File: src/rtl/fifo_burst_pkg.sv
// -----------------------------------------------------------------------------
// fifo_burst_pkg
// Shared types and constants for the FIFO burst reader and its output buffer.
//   state_t   : burst reader FSM states (IDLE / BURST)
//   BUF_DEPTH : number of entries in the output stream buffer
// -----------------------------------------------------------------------------
package fifo_burst_pkg;

    typedef enum logic {
        ST_IDLE  = 1'b0,
        ST_BURST = 1'b1
    } state_t;

    // Three entries cover the one-cycle FIFO read latency plus the word being
    // presented, which is what lets a burst stream one word per cycle.
    localparam int BUF_DEPTH = 3;

endpackage

File: src/rtl/stream_buf.sv
// -----------------------------------------------------------------------------
// stream_buf
// Small circular buffer holding data words plus their end-of-burst flag.
// Ports:
//   clk, rst_n      : clock, asynchronous active-low reset
//   i_push          : write i_data/i_last into the tail
//   i_data, i_last  : word and last flag to store
//   i_pop           : drop the head entry (ignored when empty)
//   o_data, o_last  : head entry, held stable until popped
//   o_count         : number of valid entries
// -----------------------------------------------------------------------------
module stream_buf
    import fifo_burst_pkg::*;
#(
    parameter int WIDTH = 8,
    parameter int DEPTH = BUF_DEPTH
) (
    input  logic                       clk,
    input  logic                       rst_n,
    input  logic                       i_push,
    input  logic [WIDTH-1:0]           i_data,
    input  logic                       i_last,
    input  logic                       i_pop,
    output logic [WIDTH-1:0]           o_data,
    output logic                       o_last,
    output logic [$clog2(DEPTH+1)-1:0] o_count
);
    localparam int PW = (DEPTH > 1) ? $clog2(DEPTH) : 1;
    localparam int CW = $clog2(DEPTH + 1);

    logic [WIDTH:0]  r_mem [DEPTH];
    logic [PW-1:0]   r_wr_ptr;
    logic [PW-1:0]   r_rd_ptr;
    logic [CW-1:0]   r_count;

    logic            w_pop;
    logic            w_push;

    function automatic logic [PW-1:0] nextPtr(input logic [PW-1:0] p);
        return (p == PW'(DEPTH - 1)) ? '0 : p + PW'(1);
    endfunction

    // A push into a full buffer is only legal when the head leaves in the same cycle.
    assign w_pop  = i_pop && (r_count != '0);
    assign w_push = i_push && ((r_count != CW'(DEPTH)) || w_pop);

    // Storage, pointers and occupancy; simultaneous push and pop leave the count unchanged.
    always_ff @(posedge clk or negedge rst_n) begin
        if (!rst_n) begin
            for (int i = 0; i < DEPTH; i++) begin
                r_mem[i] <= '0;
            end
            r_wr_ptr <= '0;
            r_rd_ptr <= '0;
            r_count  <= '0;
        end else begin
            if (w_push) begin
                r_mem[r_wr_ptr] <= {i_last, i_data};
                r_wr_ptr        <= nextPtr(r_wr_ptr);
            end
            if (w_pop) begin
                r_rd_ptr <= nextPtr(r_rd_ptr);
            end
            case ({w_push, w_pop})
                2'b10:   r_count <= r_count + CW'(1);
                2'b01:   r_count <= r_count - CW'(1);
                default: r_count <= r_count;
            endcase
        end
    end

    assign {o_last, o_data} = r_mem[r_rd_ptr];
    assign o_count          = r_count;

endmodule

File: src/rtl/fifo_burst_reader.sv
// -----------------------------------------------------------------------------
// fifo_burst_reader
// Drains an upstream synchronous FIFO in bursts onto a valid/ready stream.
// A full burst of BURST_LEN words starts as soon as that many are available;
// a shorter burst of whatever is present is forced after TIMEOUT idle cycles.
// Ports:
//   clk, rst_n     : clock, asynchronous active-low reset
//   fifo_rd_en     : read strobe to the FIFO (data returns one cycle later)
//   fifo_rd_data   : FIFO read data
//   fifo_empty     : FIFO empty flag
//   fifo_data_cnt  : FIFO occupancy
//   m_valid/m_ready: output stream handshake
//   m_data, m_last : output word and end-of-burst marker
//   busy           : high while a burst is in progress
//   burst_count    : completed bursts, wraps at 2^16
// -----------------------------------------------------------------------------
module fifo_burst_reader
    import fifo_burst_pkg::*;
#(
    parameter int WIDTH     = 8,
    parameter int DEPTH     = 128,
    parameter int BURST_LEN = 16,
    parameter int TIMEOUT   = 64
) (
    input  logic                     clk,
    input  logic                     rst_n,
    output logic                     fifo_rd_en,
    input  logic [WIDTH-1:0]         fifo_rd_data,
    input  logic                     fifo_empty,
    input  logic [$clog2(DEPTH)-1:0] fifo_data_cnt,
    output logic                     m_valid,
    input  logic                     m_ready,
    output logic [WIDTH-1:0]         m_data,
    output logic                     m_last,
    output logic                     busy,
    output logic [15:0]              burst_count
);
    localparam int LW = $clog2(BURST_LEN + 1);
    localparam int TW = $clog2(TIMEOUT + 1);
    localparam int OW = $clog2(BUF_DEPTH + 1);
    localparam int PW = OW + 1;

    state_t          r_state;
    logic [LW-1:0]   r_len;
    logic [LW-1:0]   r_issued;
    logic [TW-1:0]   r_timer;
    logic            r_inflight;
    logic            r_inflight_last;
    logic            r_busy;
    logic [15:0]     r_burst_count;

    logic [OW-1:0]   w_occ;
    logic [PW-1:0]   w_pending;
    logic            w_start_full;
    logic            w_start_timeout;
    logic            w_pop;
    logic            w_last_accept;

    assign w_pop           = m_valid && m_ready;
    assign w_last_accept   = w_pop && m_last;
    assign w_start_full    = 32'(fifo_data_cnt) >= BURST_LEN;
    assign w_start_timeout = !fifo_empty && (r_timer == TW'(TIMEOUT - 1));

    // Words already buffered plus the read still returning; only registered
    // terms are used so the read strobe never depends on m_ready.
    assign w_pending  = PW'(w_occ) + PW'(r_inflight);
    assign fifo_rd_en = (r_state == ST_BURST) && (r_issued < r_len) && !fifo_empty
                        && (w_pending <= PW'(BUF_DEPTH - 1));

    assign m_valid     = (w_occ != '0);
    assign busy        = r_busy;
    assign burst_count = r_burst_count;

    // Burst sequencing: start decision and length latch in IDLE, read issue
    // tracking in BURST, and return to IDLE when the last word is accepted.
    always_ff @(posedge clk or negedge rst_n) begin
        if (!rst_n) begin
            r_state         <= ST_IDLE;
            r_len           <= '0;
            r_issued        <= '0;
            r_timer         <= '0;
            r_inflight      <= 1'b0;
            r_inflight_last <= 1'b0;
            r_busy          <= 1'b0;
            r_burst_count   <= '0;
        end else begin
            r_inflight      <= fifo_rd_en;
            r_inflight_last <= fifo_rd_en && ((r_issued + LW'(1)) == r_len);
            case (r_state)
                ST_IDLE: begin
                    r_issued <= '0;
                    if (w_start_full) begin
                        r_state <= ST_BURST;
                        r_busy  <= 1'b1;
                        r_len   <= LW'(BURST_LEN);
                        r_timer <= '0;
                    end else if (w_start_timeout) begin
                        // Fewer than BURST_LEN words here, so the count fits r_len.
                        r_state <= ST_BURST;
                        r_busy  <= 1'b1;
                        r_len   <= LW'(fifo_data_cnt);
                        r_timer <= '0;
                    end else if (fifo_empty) begin
                        r_timer <= '0;
                    end else begin
                        r_timer <= r_timer + TW'(1);
                    end
                end
                ST_BURST: begin
                    r_timer <= '0;
                    if (fifo_rd_en) begin
                        r_issued <= r_issued + LW'(1);
                    end
                    if (w_last_accept) begin
                        r_state       <= ST_IDLE;
                        r_busy        <= 1'b0;
                        r_burst_count <= r_burst_count + 16'd1;
                    end
                end
                default: begin
                    r_state <= ST_IDLE;
                    r_busy  <= 1'b0;
                end
            endcase
        end
    end

    stream_buf #(
        .WIDTH (WIDTH),
        .DEPTH (BUF_DEPTH)
    ) u_buf (
        .clk     (clk),
        .rst_n   (rst_n),
        .i_push  (r_inflight),
        .i_data  (fifo_rd_data),
        .i_last  (r_inflight_last),
        .i_pop   (w_pop),
        .o_data  (m_data),
        .o_last  (m_last),
        .o_count (w_occ)
    );

endmodule

File: config.mk
export PLATFORM = ihp-sg13g2
export DESIGN_NAME = fifo_burst_reader
export DESIGN_NICKNAME = d
export VERILOG_FILES = /design/src/rtl/fifo_burst_pkg.sv /design/src/rtl/stream_buf.sv /design/src/rtl/fifo_burst_reader.sv
export SDC_FILE = /design/constraint.sdc
export NUM_CORES = 1
export LEC_CHECK = 0
export BUFFER_PORTS_ARGS = -buffer_cell sg13g2_buf_2
export CORE_MARGIN = 22
export CORE_UTILIZATION = 57
export DETAILED_ROUTE_END_ITERATION = 7
export GPL_TIMING_DRIVEN = 0
export PLACE_DENSITY = 0.8
export SYNTH_ARGS = -nofsm -noshare
export SYNTH_HDL_FRONTEND = slang
export SYNTH_HIERARCHICAL = 1
export SYNTH_SLANG_ARGS = --single-unit
export TNS_END_PERCENT = 20
File: constraint.sdc
create_clock -name clk -period 2.2 [get_ports clk]
set_clock_uncertainty 0.2 [all_clocks]
set_input_delay 0 -clock clk [delete_from_list [all_inputs] [get_ports clk]]
set_output_delay 0 -clock clk [all_outputs]
set_load 0.02 [all_outputs]
Word-level counts from Yosys, hierarchy flattened

Index checks and enable logic that the tools add are counted.
Widths: inputs -> output; s select.

Bits in registers: 70
Output and inout port bits: 28

Add/sub/neg operators: 8
Magnitude comparators: 6
Equal/unequal tests: 10
Mux-type cells: 25
Bitwise gates (word level): 3
Reductions and logical operators: 18

Operator list:

| operator              | number |
|---|---|
| $bwmux 27             | 1 |
| $mux 9                | 3 |
| $mux 7                | 3 |
| $bmux 9 s2            | 1 |
| $demux 9 s2           | 1 |
| $add 16x1->16 const B | 1 |
| $mux 5                | 3 |
| $pmux 7 s2            | 1 |
| $logic_and 1x1->1     | 10 |
| $pmux 5 s2            | 1 |
| $add 7x1->7 const B   | 1 |
| $eq 7x6->1 const B    | 1 |
| $ge 7x5->1 const B    | 1 |
| $add 2x1->2 const B   | 3 |
| $eq 2x2->1 const B    | 3 |
| $ge 3x3->1 const B    | 2 |
| $mux 1                | 6 |
| $not 2->3             | 2 |
| $reduce_and 2->1      | 3 |
| $reduce_bool 2->1     | 3 |
| $add 5x1->5 const B   | 1 |
| $eq 5x5->1            | 1 |
| $lt 5x5->1            | 1 |
| $mux 2                | 2 |
| other kinds (13)      | 15 |

Longest topological paths before layout

Gate-level depths: netlist of run 1.

Depth in word-level cells: 7
Depth in mapped cells: 8

Hierarchy

Netlist of run 1, hierarchy kept.

By module, submodules not included:

| module            | instances | cells an instance | area each (um^2) |
|---|---|---|---|
| fifo_burst_reader | 1         | 176               | 3207.6 |
| stream_buf        | 1         | 128               | 2767.0 |

Least setup slack after synthesis of run 1

Ideal clock, no wire load.

Kind: register to register
Start point: reg u_buf.r_rd_ptr[0]
End point: reg r_burst_count[15] (netlist: burst_count[15])
Arrival time: 1625 ps
Required time: 1875 ps
Setup slack: 250 ps
Stages on the path, launching flop included: 9
Path buffers: 1
Cell sequence: dfrbpq_1 > buf_1 > a21oi_1 > o21ai_1 > nand2_1 > nor4_2 > nand4_1 > nor3_1 > xor2_1

Longest elaborated chain between the ends: 6

RTL lines:

| what                                       | line                     | RTL |
|---|---|---|
| start, declared                            | stream_buf.sv:33         | `logic [PW-1:0] r_rd_ptr;` |
| start signal, assigned                     | stream_buf.sv:62         | `r_rd_ptr <= nextPtr(r_rd_ptr);` |
| $not 2->3 (implied by the code)            | stream_buf.sv:72         | `assign {o_last, o_data} = r_mem[r_rd_ptr];` |
| $bmux 9 s2                                 | stream_buf.sv:72         |  |
| $mux 9 (implied by the code) (2 in series) | stream_buf.sv:72         |  |
| via m_last                                 | fifo_burst_reader.sv:34  | `output logic m_last,` |
| $logic_and 1x1->1                          | fifo_burst_reader.sv:60  | `assign w_last_accept = w_pop && m_last;` |
| $reduce_and 2->1 (no source line)          | n/a                      |  |
| end signal, assigned                       | fifo_burst_reader.sv:117 | `r_burst_count <= r_burst_count + 16'd1;` |
| end, declared                              | fifo_burst_reader.sv:50  | `logic [15:0] r_burst_count;` |

The timed path passes the listed nets, and every way through them passes these cells. The select of a mux whose other input is x is not followed.
A chain may end at the register's enable or synchronous reset.

Final worst setup path of run 1

Start point: reg u_buf.r_rd_ptr[0]
End point: reg r_burst_count[15] (netlist: burst_count[15])

Longest elaborated chain between the ends: 6

RTL lines:

| what                                       | line |
|---|---|
| $not 2->3 (implied by the code)            | stream_buf.sv:72 |
| $bmux 9 s2                                 | stream_buf.sv:72 |
| $mux 9 (implied by the code) (2 in series) | stream_buf.sv:72 |
| $logic_and 1x1->1                          | fifo_burst_reader.sv:60 |
| $reduce_and 2->1 (no source line)          | n/a |

Every way passes these cells. The select of a mux whose other input is x is not followed.

==> results of run 1 <==
## metal layers
layer   share of wire (%)  global-route usage (%)  wire length, microns
Metal5                  0                       0                     0
Metal4                1.6                   0.260                   169
Metal2                 58                    18.6                  5930
Metal3                 41                    9.86                  4160
## area by class of cell
type                            instances  area, sq um
Buffer                                  8          107
Clock buffer                           17          392
Clock inverter                         10         54.4
Fill cell                             405         2670
Inverter                               20          109
Multi-Input combinational cell        206         2330
Sequential cell                        70         3430
Timing Repair Buffer                   91          953
## Yosys cell counts, drive strengths merged, types with 4 or more instances
master   n
dfrbpq  70
mux2    33
nand2   22
o21ai   22
inv     20
nor2b   17
nor2    15
xnor2   13
a21oi   12
nor3    12
xor2    12
buf      8
nand3    8
nand4    8
and2     7
a22oi    6
and4     4
## flip-flops by register name, summed over array words and instances, names as in the netlist, 2 cells and up
| name | count |
|---|---|
| u_buf/r_wr_ptr | 2 |
| r_len | 5 |
| u_buf/r_mem | 27 |
| r_timer | 7 |
| r_issued | 5 |
| u_buf/r_rd_ptr | 2 |
| u_buf/o_count | 2 |
| burst_count | 16 |
## kinds of logic after synthesis
group	after synthesis	share of synthesized area (%)
buffers and inverters	28	3.61
and+or+nand+nor	106	16.2
xor gates and xnor gates	25	6.07
DFF	70	57.4
AOI/OAI and AO/OA	42	6.68
muxes	33	10.0
## through the flow
step           utilization [%]  power (W)  hold WS (ns)
2_1_floorplan                -    0.00274        -0.103
3_3_place_gp              63.6    0.00296       -0.0239
3_5_place_dp              65.2    0.00301       -0.0175
4_1_cts                   73.4    0.00393        0.0308
5_1_grt                   73.4    0.00408        0.0281
6_report                  73.4    0.00392        0.0439
## power groups by stage
stage	Clock, W	Combinational (W)	Sequential [W]
2_1_floorplan	0	0.000526	0.00221
3_3_place_gp	0	0.000715	0.00224
3_5_place_dp	0	0.000759	0.00225
4_1_cts	0.000912	0.000787	0.00223
5_1_grt	0.000965	0.000854	0.00226
6_report	0.000901	0.000784	0.00224
## critical path: cells and delay by family (launching register included)
family          cells  cell delay [ns]
buf+inv             1             0.10
flops               1             0.20
xor+xnor            1             0.15
simple gates        4             1.02
compound gates      2             0.23
## final timing paths
check / start / endpoint
min in group asynchronous: rst_n / burst_count[6]
max in group asynchronous: rst_n / u_buf/r_mem[26]
worst max-delay path: u_buf/r_rd_ptr[0] / burst_count[15]
worst max register to register: u_buf/r_rd_ptr[0] / burst_count[15]
worst min register to register: burst_count[13] / burst_count[13]
worst min-delay path: fifo_rd_data[0] / u_buf/r_mem[0]
==> impl_metrics.env, run 1 <==
export IMPL_detailed_place_hpwl_microns=7580
export IMPL_die_area_sq_mm=0.0214
export IMPL_synth_cell_area_sq_mm=0.00597
export IMPL_worst_r2r_cell_count=8
export IMPL_grt_start_max_net_pins=17
export IMPL_number_of_nets_with_antenna_violations_after_routing=0
export IMPL_timing_final_crit_share_pct=92.7
export IMPL_yosysTopAreaCellShare_pct=57.4
export IMPL_cts_root_to_sink_buffers=2
export IMPL_synth_sequential_area_ratio_pct=57.4
export IMPL_hold_viol_final=0
export IMPL_mostFrequentLayoutCells="dfrbpq_1 (70), buf_2 (46), mux2_1 (33)"
export IMPL_critical_path_peak_fanout=6
export IMPL_worstSkewPairLatency_ns=0.33
export IMPL_postLayoutCellArea_sq_mm=0.00737
export IMPL_netlist_top_cells_area="dfrbpq_1 (57%), mux2_1 (10%), o21ai_1 (3.3%)"
export IMPL_initial_antenna_violation_count=0
export IMPL_cellLeakagePower_nw=226
export IMPL_fp_row_count=26
export IMPL_worstSetupStartpointType="register"
export IMPL_grt_util_all_layers_pct=6.91
export IMPL_synth_flop_cell="dfrbpq_1"
export IMPL_drv_max_cap_violation_count=0
export IMPL_die_height_microns=146
export IMPL_setup_worst_path_class="reg2reg"
export IMPL_fin_ws_ns=0.161
export IMPL_global_route_wire_length_before_repair_microns=16600
export IMPL_postRouteWirelength_microns=10300
export IMPL_htreeDepth=4
export IMPL_core_region_area_sq_mm=0.0100
export IMPL_cts_hold_buf=23
export IMPL_drv_fanout=1
export IMPL_post_synthesis_cell_type_with_the_largest_combined_area="dfrbpq_1"
export IMPL_internal_power_w=0.00306
export IMPL_cts_buffers_inserted=17
export IMPL_cts_root_buffer_cell="buf_4"
export IMPL_pwr_share_clk_pct=23.0
export IMPL_final_max_slew_violation_count=0
export IMPL_timing_slew_headroom_pct=86.0
export IMPL_grt_pass1_vias=2605
export IMPL_detail_route_drc_violations=0
export IMPL_placedInstanceArea_sq_mm=0.00655
export IMPL_cts_resized=0
export IMPL_cts_reportedPaths_clkPinSlew_ns=0.03
export IMPL_drt_pass1_iter_count=4
export IMPL_final_layout_size_suffix_gt1_share_pct=16.6
export IMPL_max_slew_worst_pin_slew_ns=0.351
export IMPL_detail_route_iter0_violations=129
export IMPL_power_sequential_fraction_pct=57.0
export IMPL_final_common_cell="dfrbpq_1"
export IMPL_power_switching_w=0.000861
export IMPL_outcome="complete, but fails checks"
export IMPL_final_period_minus_worst_setup_slack_ns=2.04
export IMPL_postSynthNetCount=323
export IMPL_ys_seq_elements=70
export IMPL_maximum_ir_drop_on_the_vdd_rail_mv=8.38
export IMPL_postCtsSetupBuffers=0
export IMPL_design_portCount=47
export IMPL_port_buffers=46
export IMPL_yosys_cell_types_count=27
export IMPL_pwr_share_comb_pct=20.0
export IMPL_grt_ovfl_total=0
export IMPL_insertedDiodeCount=0
export IMPL_start_util_pct=59.5
export IMPL_power_switching_fraction_pct=22.0
export IMPL_finalSetupViolations=0
export IMPL_violations="max-fanout violations"
export IMPL_vias=2465
export IMPL_hold_path_depth=3
export IMPL_tapcell_inserted=0
export IMPL_setup_slack_on_the_worst_flop_to_flop_path_ns=0.16
export IMPL_setup_tns_ns=0
export IMPL_synthesis_area_per_instance_sq_um=19.7
export IMPL_synthToLayoutAreaGrowth_pct=23.4
export IMPL_critical_path_max_stage_delay_ns=0.39
export IMPL_crit_slowest_cell="nand4_1"
export IMPL_post_layout_nonfiller_instances=422
export IMPL_clock_fmax_mhz=490
export IMPL_minimum_setup_slack_after_placement_ns=0.179
export IMPL_post_place_cells=372
export IMPL_critical_path_cell_chain="buf_1 -> a21oi_1 -> o21ai_1 -> nand2_1 -> nor4_2 -> nand4_1 -> nor3_1 -> xor2_1"
export IMPL_rsz_0062_raised_after_global_routing="false"
export IMPL_cts_tree="done"
export IMPL_avgRoutedWirePerCell_microns=24.3
export IMPL_critical_path_arrival_ns=2.04
export IMPL_netlist_instances=304
export IMPL_nNetsFinal=433
export IMPL_synthesis_yosys_warnings=4
export IMPL_worstHoldPathType="in2reg"
export IMPL_worst_setup_path_end_kind="register"
export IMPL_die_width_microns=146
export IMPL_detail_route_vias_per_cell=5.84
export IMPL_critical_path_required_ns=2.20
export IMPL_gp_congestion=0.517
export IMPL_power_density_over_the_cells_mw_per_mm2=532
export IMPL_cts_sink_count=70
Note: power is estimated with default switching activity, not from simulation.
==> run 2: changes to the inputs <==
REMOVE_ABC_BUFFERS = 1   (was not set)
==> run 2 against run 1 <==
The run still ends with max-fanout violations unresolved. Clock-buffer cell count unchanged. Utilization fell by 0.45 points. Maximum frequency about the same. Cell count is 0.24% lower. Final area down 0.62%. Wire length up 3.1%. Global-route usage fell by 0.061 points. Critical endpoint unchanged. Largest power group unchanged.
==> impl_metrics.env, run 2 (synthesis gave the netlist of run 1 again) <==
export IMPL_outcome="complete, but fails checks"
export IMPL_violations="max-fanout violations"
export IMPL_power_switching_fraction_pct=22.2
export IMPL_timing_slew_headroom_pct=86.9
export IMPL_pwr_share_comb_pct=20.1
export IMPL_power_switching_w=0.000873
export IMPL_tapcell_inserted=0
export IMPL_final_layout_size_suffix_gt1_share_pct=16.6
export IMPL_clock_fmax_mhz=490
export IMPL_groute_layer_metal2_usage_pct=17.6
export IMPL_cts_root_to_sink_buffers=2
export IMPL_critical_path_required_ns=2.20
export IMPL_die_height_microns=146
export IMPL_largest_register_ffs=27
export IMPL_initial_antenna_violation_count=0
export IMPL_htreeDepth=4
export IMPL_totalPowerFinal_w=0.00393
export IMPL_detail_route_iter0_violations=63
export IMPL_use_metal3_pct=10.5
export IMPL_synthToLayoutAreaGrowth_pct=22.7
export IMPL_worst_setup_path_end_kind="register"
export IMPL_detail_route_vias_per_cell=6.00
export IMPL_internal_power_w=0.00305
export IMPL_drv_max_cap_violation_count=0
export IMPL_start_util_pct=59.5
export IMPL_timing_critical_path_max_delay_family="simple AND/OR/NAND/NOR gates"
export IMPL_setup_tns_ns=0
export IMPL_rsz_0062_raised_after_global_routing="true"
export IMPL_postLayoutCellArea_sq_mm=0.00733
export IMPL_cts_root_buffer_cell="buf_4"
export IMPL_final_common_cell="dfrbpq_1"
export IMPL_wl_metal3_microns=4610
export IMPL_use_metal4_pct=0.173
export IMPL_post_place_cells=367
export IMPL_grt_pass1_vias=2542
export IMPL_avgRoutedWirePerCell_microns=25.1
export IMPL_critical_path_cell_chain="buf_1 -> buf_1 -> nor2b_1 -> buf_2 -> nand2_1 -> o21ai_1 -> nand2_1 -> nor4_2 -> nand4_1 -> buf_2 -> nor3_1 -> xor2_1"
export IMPL_cellLeakagePower_nw=228
export IMPL_finalSetupViolations=0
export IMPL_top_usage_layer="Metal2"
export IMPL_path_buf_inv=4
export IMPL_post_layout_nonfiller_instances=421
export IMPL_worstSetupStartpointType="register"
export IMPL_worstSkewPairLatency_ns=0.33
export IMPL_power_density_over_the_cells_mw_per_mm2=536
export IMPL_drt_pass1_iter_count=4
export IMPL_die_area_sq_mm=0.0214
export IMPL_placedInstanceArea_sq_mm=0.00647
export IMPL_critical_path_arrival_ns=2.04
export IMPL_mostFrequentLayoutCells="dfrbpq_1 (70), buf_2 (48), mux2_1 (33)"
export IMPL_grt_start_max_net_pins=17
export IMPL_hold_viol_final=0
export IMPL_power_sequential_fraction_pct=56.8
export IMPL_register_ranked_first_by_flip_flop_count="u_buf/r_mem"
export IMPL_timing_final_crit_share_pct=92.7
export IMPL_critical_path_peak_fanout=8
export IMPL_critical_path_max_stage_delay_ns=0.18
export IMPL_design_portCount=47
export IMPL_detailed_place_hpwl_microns=7670
export IMPL_final_period_minus_worst_setup_slack_ns=2.04
export IMPL_detail_route_drc_violations=0
export IMPL_cts_buffers_inserted=17
export IMPL_vias=2524
export IMPL_grt_util_all_layers_pct=6.85
export IMPL_final_max_slew_violation_count=0
export IMPL_cts_tree="done"
export IMPL_die_width_microns=146
export IMPL_grt_ovfl_total=0
export IMPL_number_of_nets_with_antenna_violations_after_routing=0
export IMPL_postRouteWirelength_microns=10600
export IMPL_core_region_area_sq_mm=0.0100
export IMPL_drv_fanout=1
export IMPL_nNetsFinal=432
export IMPL_setup_worst_path_class="reg2reg"
export IMPL_gp_congestion=0.538
export IMPL_cts_reportedPaths_clkPinSlew_ns=0.03
export IMPL_final_core_utilization_pct=72.9
export IMPL_drt_metal2_wl_microns=5730
export IMPL_global_route_wire_length_before_repair_microns=16400
export IMPL_port_buffers=46
export IMPL_fp_row_count=26
export IMPL_cts_sink_count=70
export IMPL_detailroute_wirelength_metal4_microns=236
export IMPL_insertedDiodeCount=0
export IMPL_pwr_share_clk_pct=23.1
export IMPL_max_slew_worst_pin_slew_ns=0.327
export IMPL_maximum_ir_drop_on_the_vdd_rail_mv=8.69
export IMPL_worstHoldPathType="in2reg"
export IMPL_crit_slowest_cell="buf_2"
==> run 2: power by group through the flow <==
stage	Clock [W]	Sequential [W]	Combinational, W
final	0.000907	0.00223	0.000788
after global routing	0.000969	0.00225	0.000861
after CTS	0.000920	0.00223	0.000793
after detailed placement	0	0.00224	0.000762
after global placement	0	0.00229	0.000646
after floorplan	0	0.00224	0.000482
==> run 2: tightest hold or removal path: stages <==
cell           delay [ns]
dlygate4sd3_1        0.34
buf_2                0.08
mux2_1               0.09
==> run 2: area by class of cell <==
cell class | instances | area (sq um)
Clock buffer | 17 | 392
Fill cell | 398 | 2720
Multi-Input combinational cell | 206 | 2340
Inverter | 20 | 109
Sequential cell | 70 | 3430
Clock inverter | 10 | 54.4
Timing Repair Buffer | 98 | 1010
==> run 2: what timing repair did <==
item / CTS / global route
hold endpoints to repair: 71 / 0
pin swaps: 2 / 0
setup endpoints to repair: 6 / 11
setup buffers: 4 / 0
gates resized for setup: 0 / 2
hold buffers: 23 / 0
==> run 2: worst paths after layout <==
check | startpoint | endpoint | slack, ns | cells after the start
min in group asynchronous | rst_n | burst_count[6] | 0.14 | 3
setup reg to reg | u_buf/r_rd_ptr[0] | burst_count[15] | 0.16 | 12
hold / removal | fifo_rd_data[1] | u_buf/r_mem[1] | 0.04 | 3
max in group asynchronous | rst_n | u_buf/r_mem[10] | 1.22 | 4
hold reg to reg | burst_count[3] | burst_count[3] | 0.09 | 1
setup / recovery | u_buf/r_rd_ptr[0] | burst_count[15] | 0.16 | 12
==> run 2: routing by layer <==
metal,vias up,share of wire [%]
Metal1,1330,-
Metal2,1157,54
Metal3,37,44
Metal4,0,2.2
Metal5,-,0
==> run 2: stage by stage <==
stage	setup WS (ns)	hold slack [ns]
finish	0.161	0.0424
detailed placement	-0.261	-0.0178
global route	0.00923	0.0336
global placement	-0.308	-0.0235
CTS	0.0786	0.0323
floorplan	0.106	-0.103
==> run 3: changes to the inputs <==
RECOVER_POWER = 100   (was not set)
==> run 3 against run 2 <==
The flow still finishes with violations (max-fanout violations). Via count rose by 0.12%. Combinational power fell by 0.8%. Total power fell by 0.11%. Maximum frequency increased by 0.36%. Global-route usage unchanged. Largest power group unchanged. Critical endpoint unchanged. Worst setup slack gained 0.0074 ns.
==> impl_metrics.env, run 3 (synthesis gave the netlist of run 1 again) <==
export IMPL_outcome="complete, but fails checks"
export IMPL_violations="max-fanout violations"
export IMPL_use_metal4_pct=0.173
export IMPL_worstSkewPairLatency_ns=0.33
export IMPL_clock_fmax_mhz=492
export IMPL_totalPowerFinal_w=0.00392
export IMPL_cts_sink_count=70
export IMPL_final_common_cell="dfrbpq_1"
export IMPL_grt_start_max_net_pins=17
export IMPL_grt_util_all_layers_pct=6.85
export IMPL_groute_layer_metal2_usage_pct=17.6
export IMPL_cts_tree="done"
export IMPL_avgRoutedWirePerCell_microns=25.1
export IMPL_top_usage_layer="Metal2"
export IMPL_max_slew_worst_pin_slew_ns=0.333
export IMPL_postLayoutCellArea_sq_mm=0.00729
export IMPL_die_area_sq_mm=0.0214
export IMPL_worst_setup_path_end_kind="register"
export IMPL_maximum_ir_drop_on_the_vdd_rail_mv=8.22
export IMPL_post_layout_nonfiller_instances=421
export IMPL_finalSetupViolations=0
export IMPL_grt_pass1_vias=2542
export IMPL_cts_root_to_sink_buffers=2
export IMPL_largest_register_ffs=27
export IMPL_cellLeakagePower_nw=227
export IMPL_setup_worst_path_class="reg2reg"
export IMPL_critical_path_cell_chain="buf_1 -> buf_1 -> nor2b_1 -> buf_2 -> nand2_1 -> o21ai_1 -> nand2_1 -> nor4_2 -> nand4_1 -> buf_2 -> nor3_1 -> xor2_1"
export IMPL_hold_viol_final=0
export IMPL_critical_path_required_ns=2.20
export IMPL_timing_final_crit_share_pct=92.4
export IMPL_vias=2527
export IMPL_htreeDepth=4
export IMPL_number_of_nets_with_antenna_violations_after_routing=0
export IMPL_critical_path_max_stage_delay_ns=0.18
export IMPL_synthToLayoutAreaGrowth_pct=22.0
export IMPL_start_util_pct=59.5
export IMPL_core_region_area_sq_mm=0.0100
export IMPL_post_place_cells=367
export IMPL_detailed_place_hpwl_microns=7670
export IMPL_cts_root_buffer_cell="buf_4"
export IMPL_global_route_wire_length_before_repair_microns=16400
export IMPL_rsz_0062_raised_after_global_routing="true"
export IMPL_die_width_microns=146
export IMPL_final_core_utilization_pct=72.6
export IMPL_cts_reportedPaths_clkPinSlew_ns=0.03
export IMPL_postRouteWirelength_microns=10600
export IMPL_critical_path_arrival_ns=2.03
export IMPL_drt_pass1_iter_count=4
export IMPL_mostFrequentLayoutCells="dfrbpq_1 (70), buf_1 (47), mux2_1 (33)"
export IMPL_gp_congestion=0.538
export IMPL_initial_antenna_violation_count=0
export IMPL_detail_route_vias_per_cell=6.00
export IMPL_register_ranked_first_by_flip_flop_count="u_buf/r_mem"
export IMPL_drv_fanout=1
export IMPL_fp_row_count=26
export IMPL_tapcell_inserted=0
export IMPL_cts_buffers_inserted=17
export IMPL_setup_tns_ns=0
export IMPL_final_max_slew_violation_count=0
export IMPL_crit_slowest_cell="buf_2"
export IMPL_worstSetupStartpointType="register"
export IMPL_nNetsFinal=432
export IMPL_placedInstanceArea_sq_mm=0.00647
export IMPL_power_density_over_the_cells_mw_per_mm2=538
export IMPL_final_period_minus_worst_setup_slack_ns=2.03
export IMPL_insertedDiodeCount=0
export IMPL_design_portCount=47
export IMPL_die_height_microns=146
export IMPL_timing_slew_headroom_pct=86.7
export IMPL_use_metal3_pct=10.5
export IMPL_worstHoldPathType="in2reg"
export IMPL_detail_route_drc_violations=0
export IMPL_critical_path_peak_fanout=8
export IMPL_grt_ovfl_total=0
export IMPL_detail_route_iter0_violations=79
export IMPL_port_buffers=46
export IMPL_drv_max_cap_violation_count=0
export IMPL_final_layout_size_suffix_gt1_share_pct=11.9
run 3: final timing paths:
check / cells after the start / slack (ns) / start / end
max in group asynchronous: 4 / 1.18 / rst_n / u_buf/r_mem[10]
min reg2reg: 1 / 0.09 / burst_count[3] / burst_count[3]
min: 3 / 0.04 / fifo_rd_data[1] / u_buf/r_mem[1]
max: 12 / 0.17 / u_buf/r_rd_ptr[0] / burst_count[15]
min in group asynchronous: 3 / 0.17 / rst_n / burst_count[6]
max reg2reg: 12 / 0.17 / u_buf/r_rd_ptr[0] / burst_count[15]
run 3: repair_timing:
action | in CTS | in global routing
pin swaps | 2 | 0
setup buffers | 4 | 0
hold buffers | 23 | 0
gates resized for setup | 0 | 2
endpoints found under the setup margin | 6 | 11
hold endpoints to repair | 71 | 0
run 3: critical path: cells and delay by family, from the launching register on:
family	cells	cell delay, ns
simple gates	6	0.73
buf+inv	4	0.58
flops	1	0.17
xor+xnor	1	0.14
compound gates	1	0.08
run 3: layer usage:
metal | wire [microns] | up-vias
Metal1 | - | 1327
Metal2 | 5730 | 1154
Metal3 | 4580 | 46
Metal4 | 252 | 0
Metal5 | 0 | -
run 3: per-stage QoR:
stage / setup slack, ns / hold slack [ns]
after CTS: 0.0786 / 0.0323
after global placement: -0.308 / -0.0235
final: 0.168 / 0.0416
after global routing: 0.00923 / 0.0336
after detailed placement: -0.261 / -0.0178
after floorplan: 0.106 / -0.103
run 3: power by group:
part           total, W  internal (W)  switching, W
Sequential      0.00223       0.00211      0.000121
Combinational  0.000782      0.000378      0.000404
Clock          0.000910      0.000560      0.000349
Total           0.00392       0.00305      0.000874
run 3: area by class of cell:
type,count,area (sq um)
fillers,412,2760
clock buffers,17,392
flip-flops and latches,70,3430
clock inverters,10,54.4
inverters,20,109
repair buffers,98,971
multi-input cells,206,2340
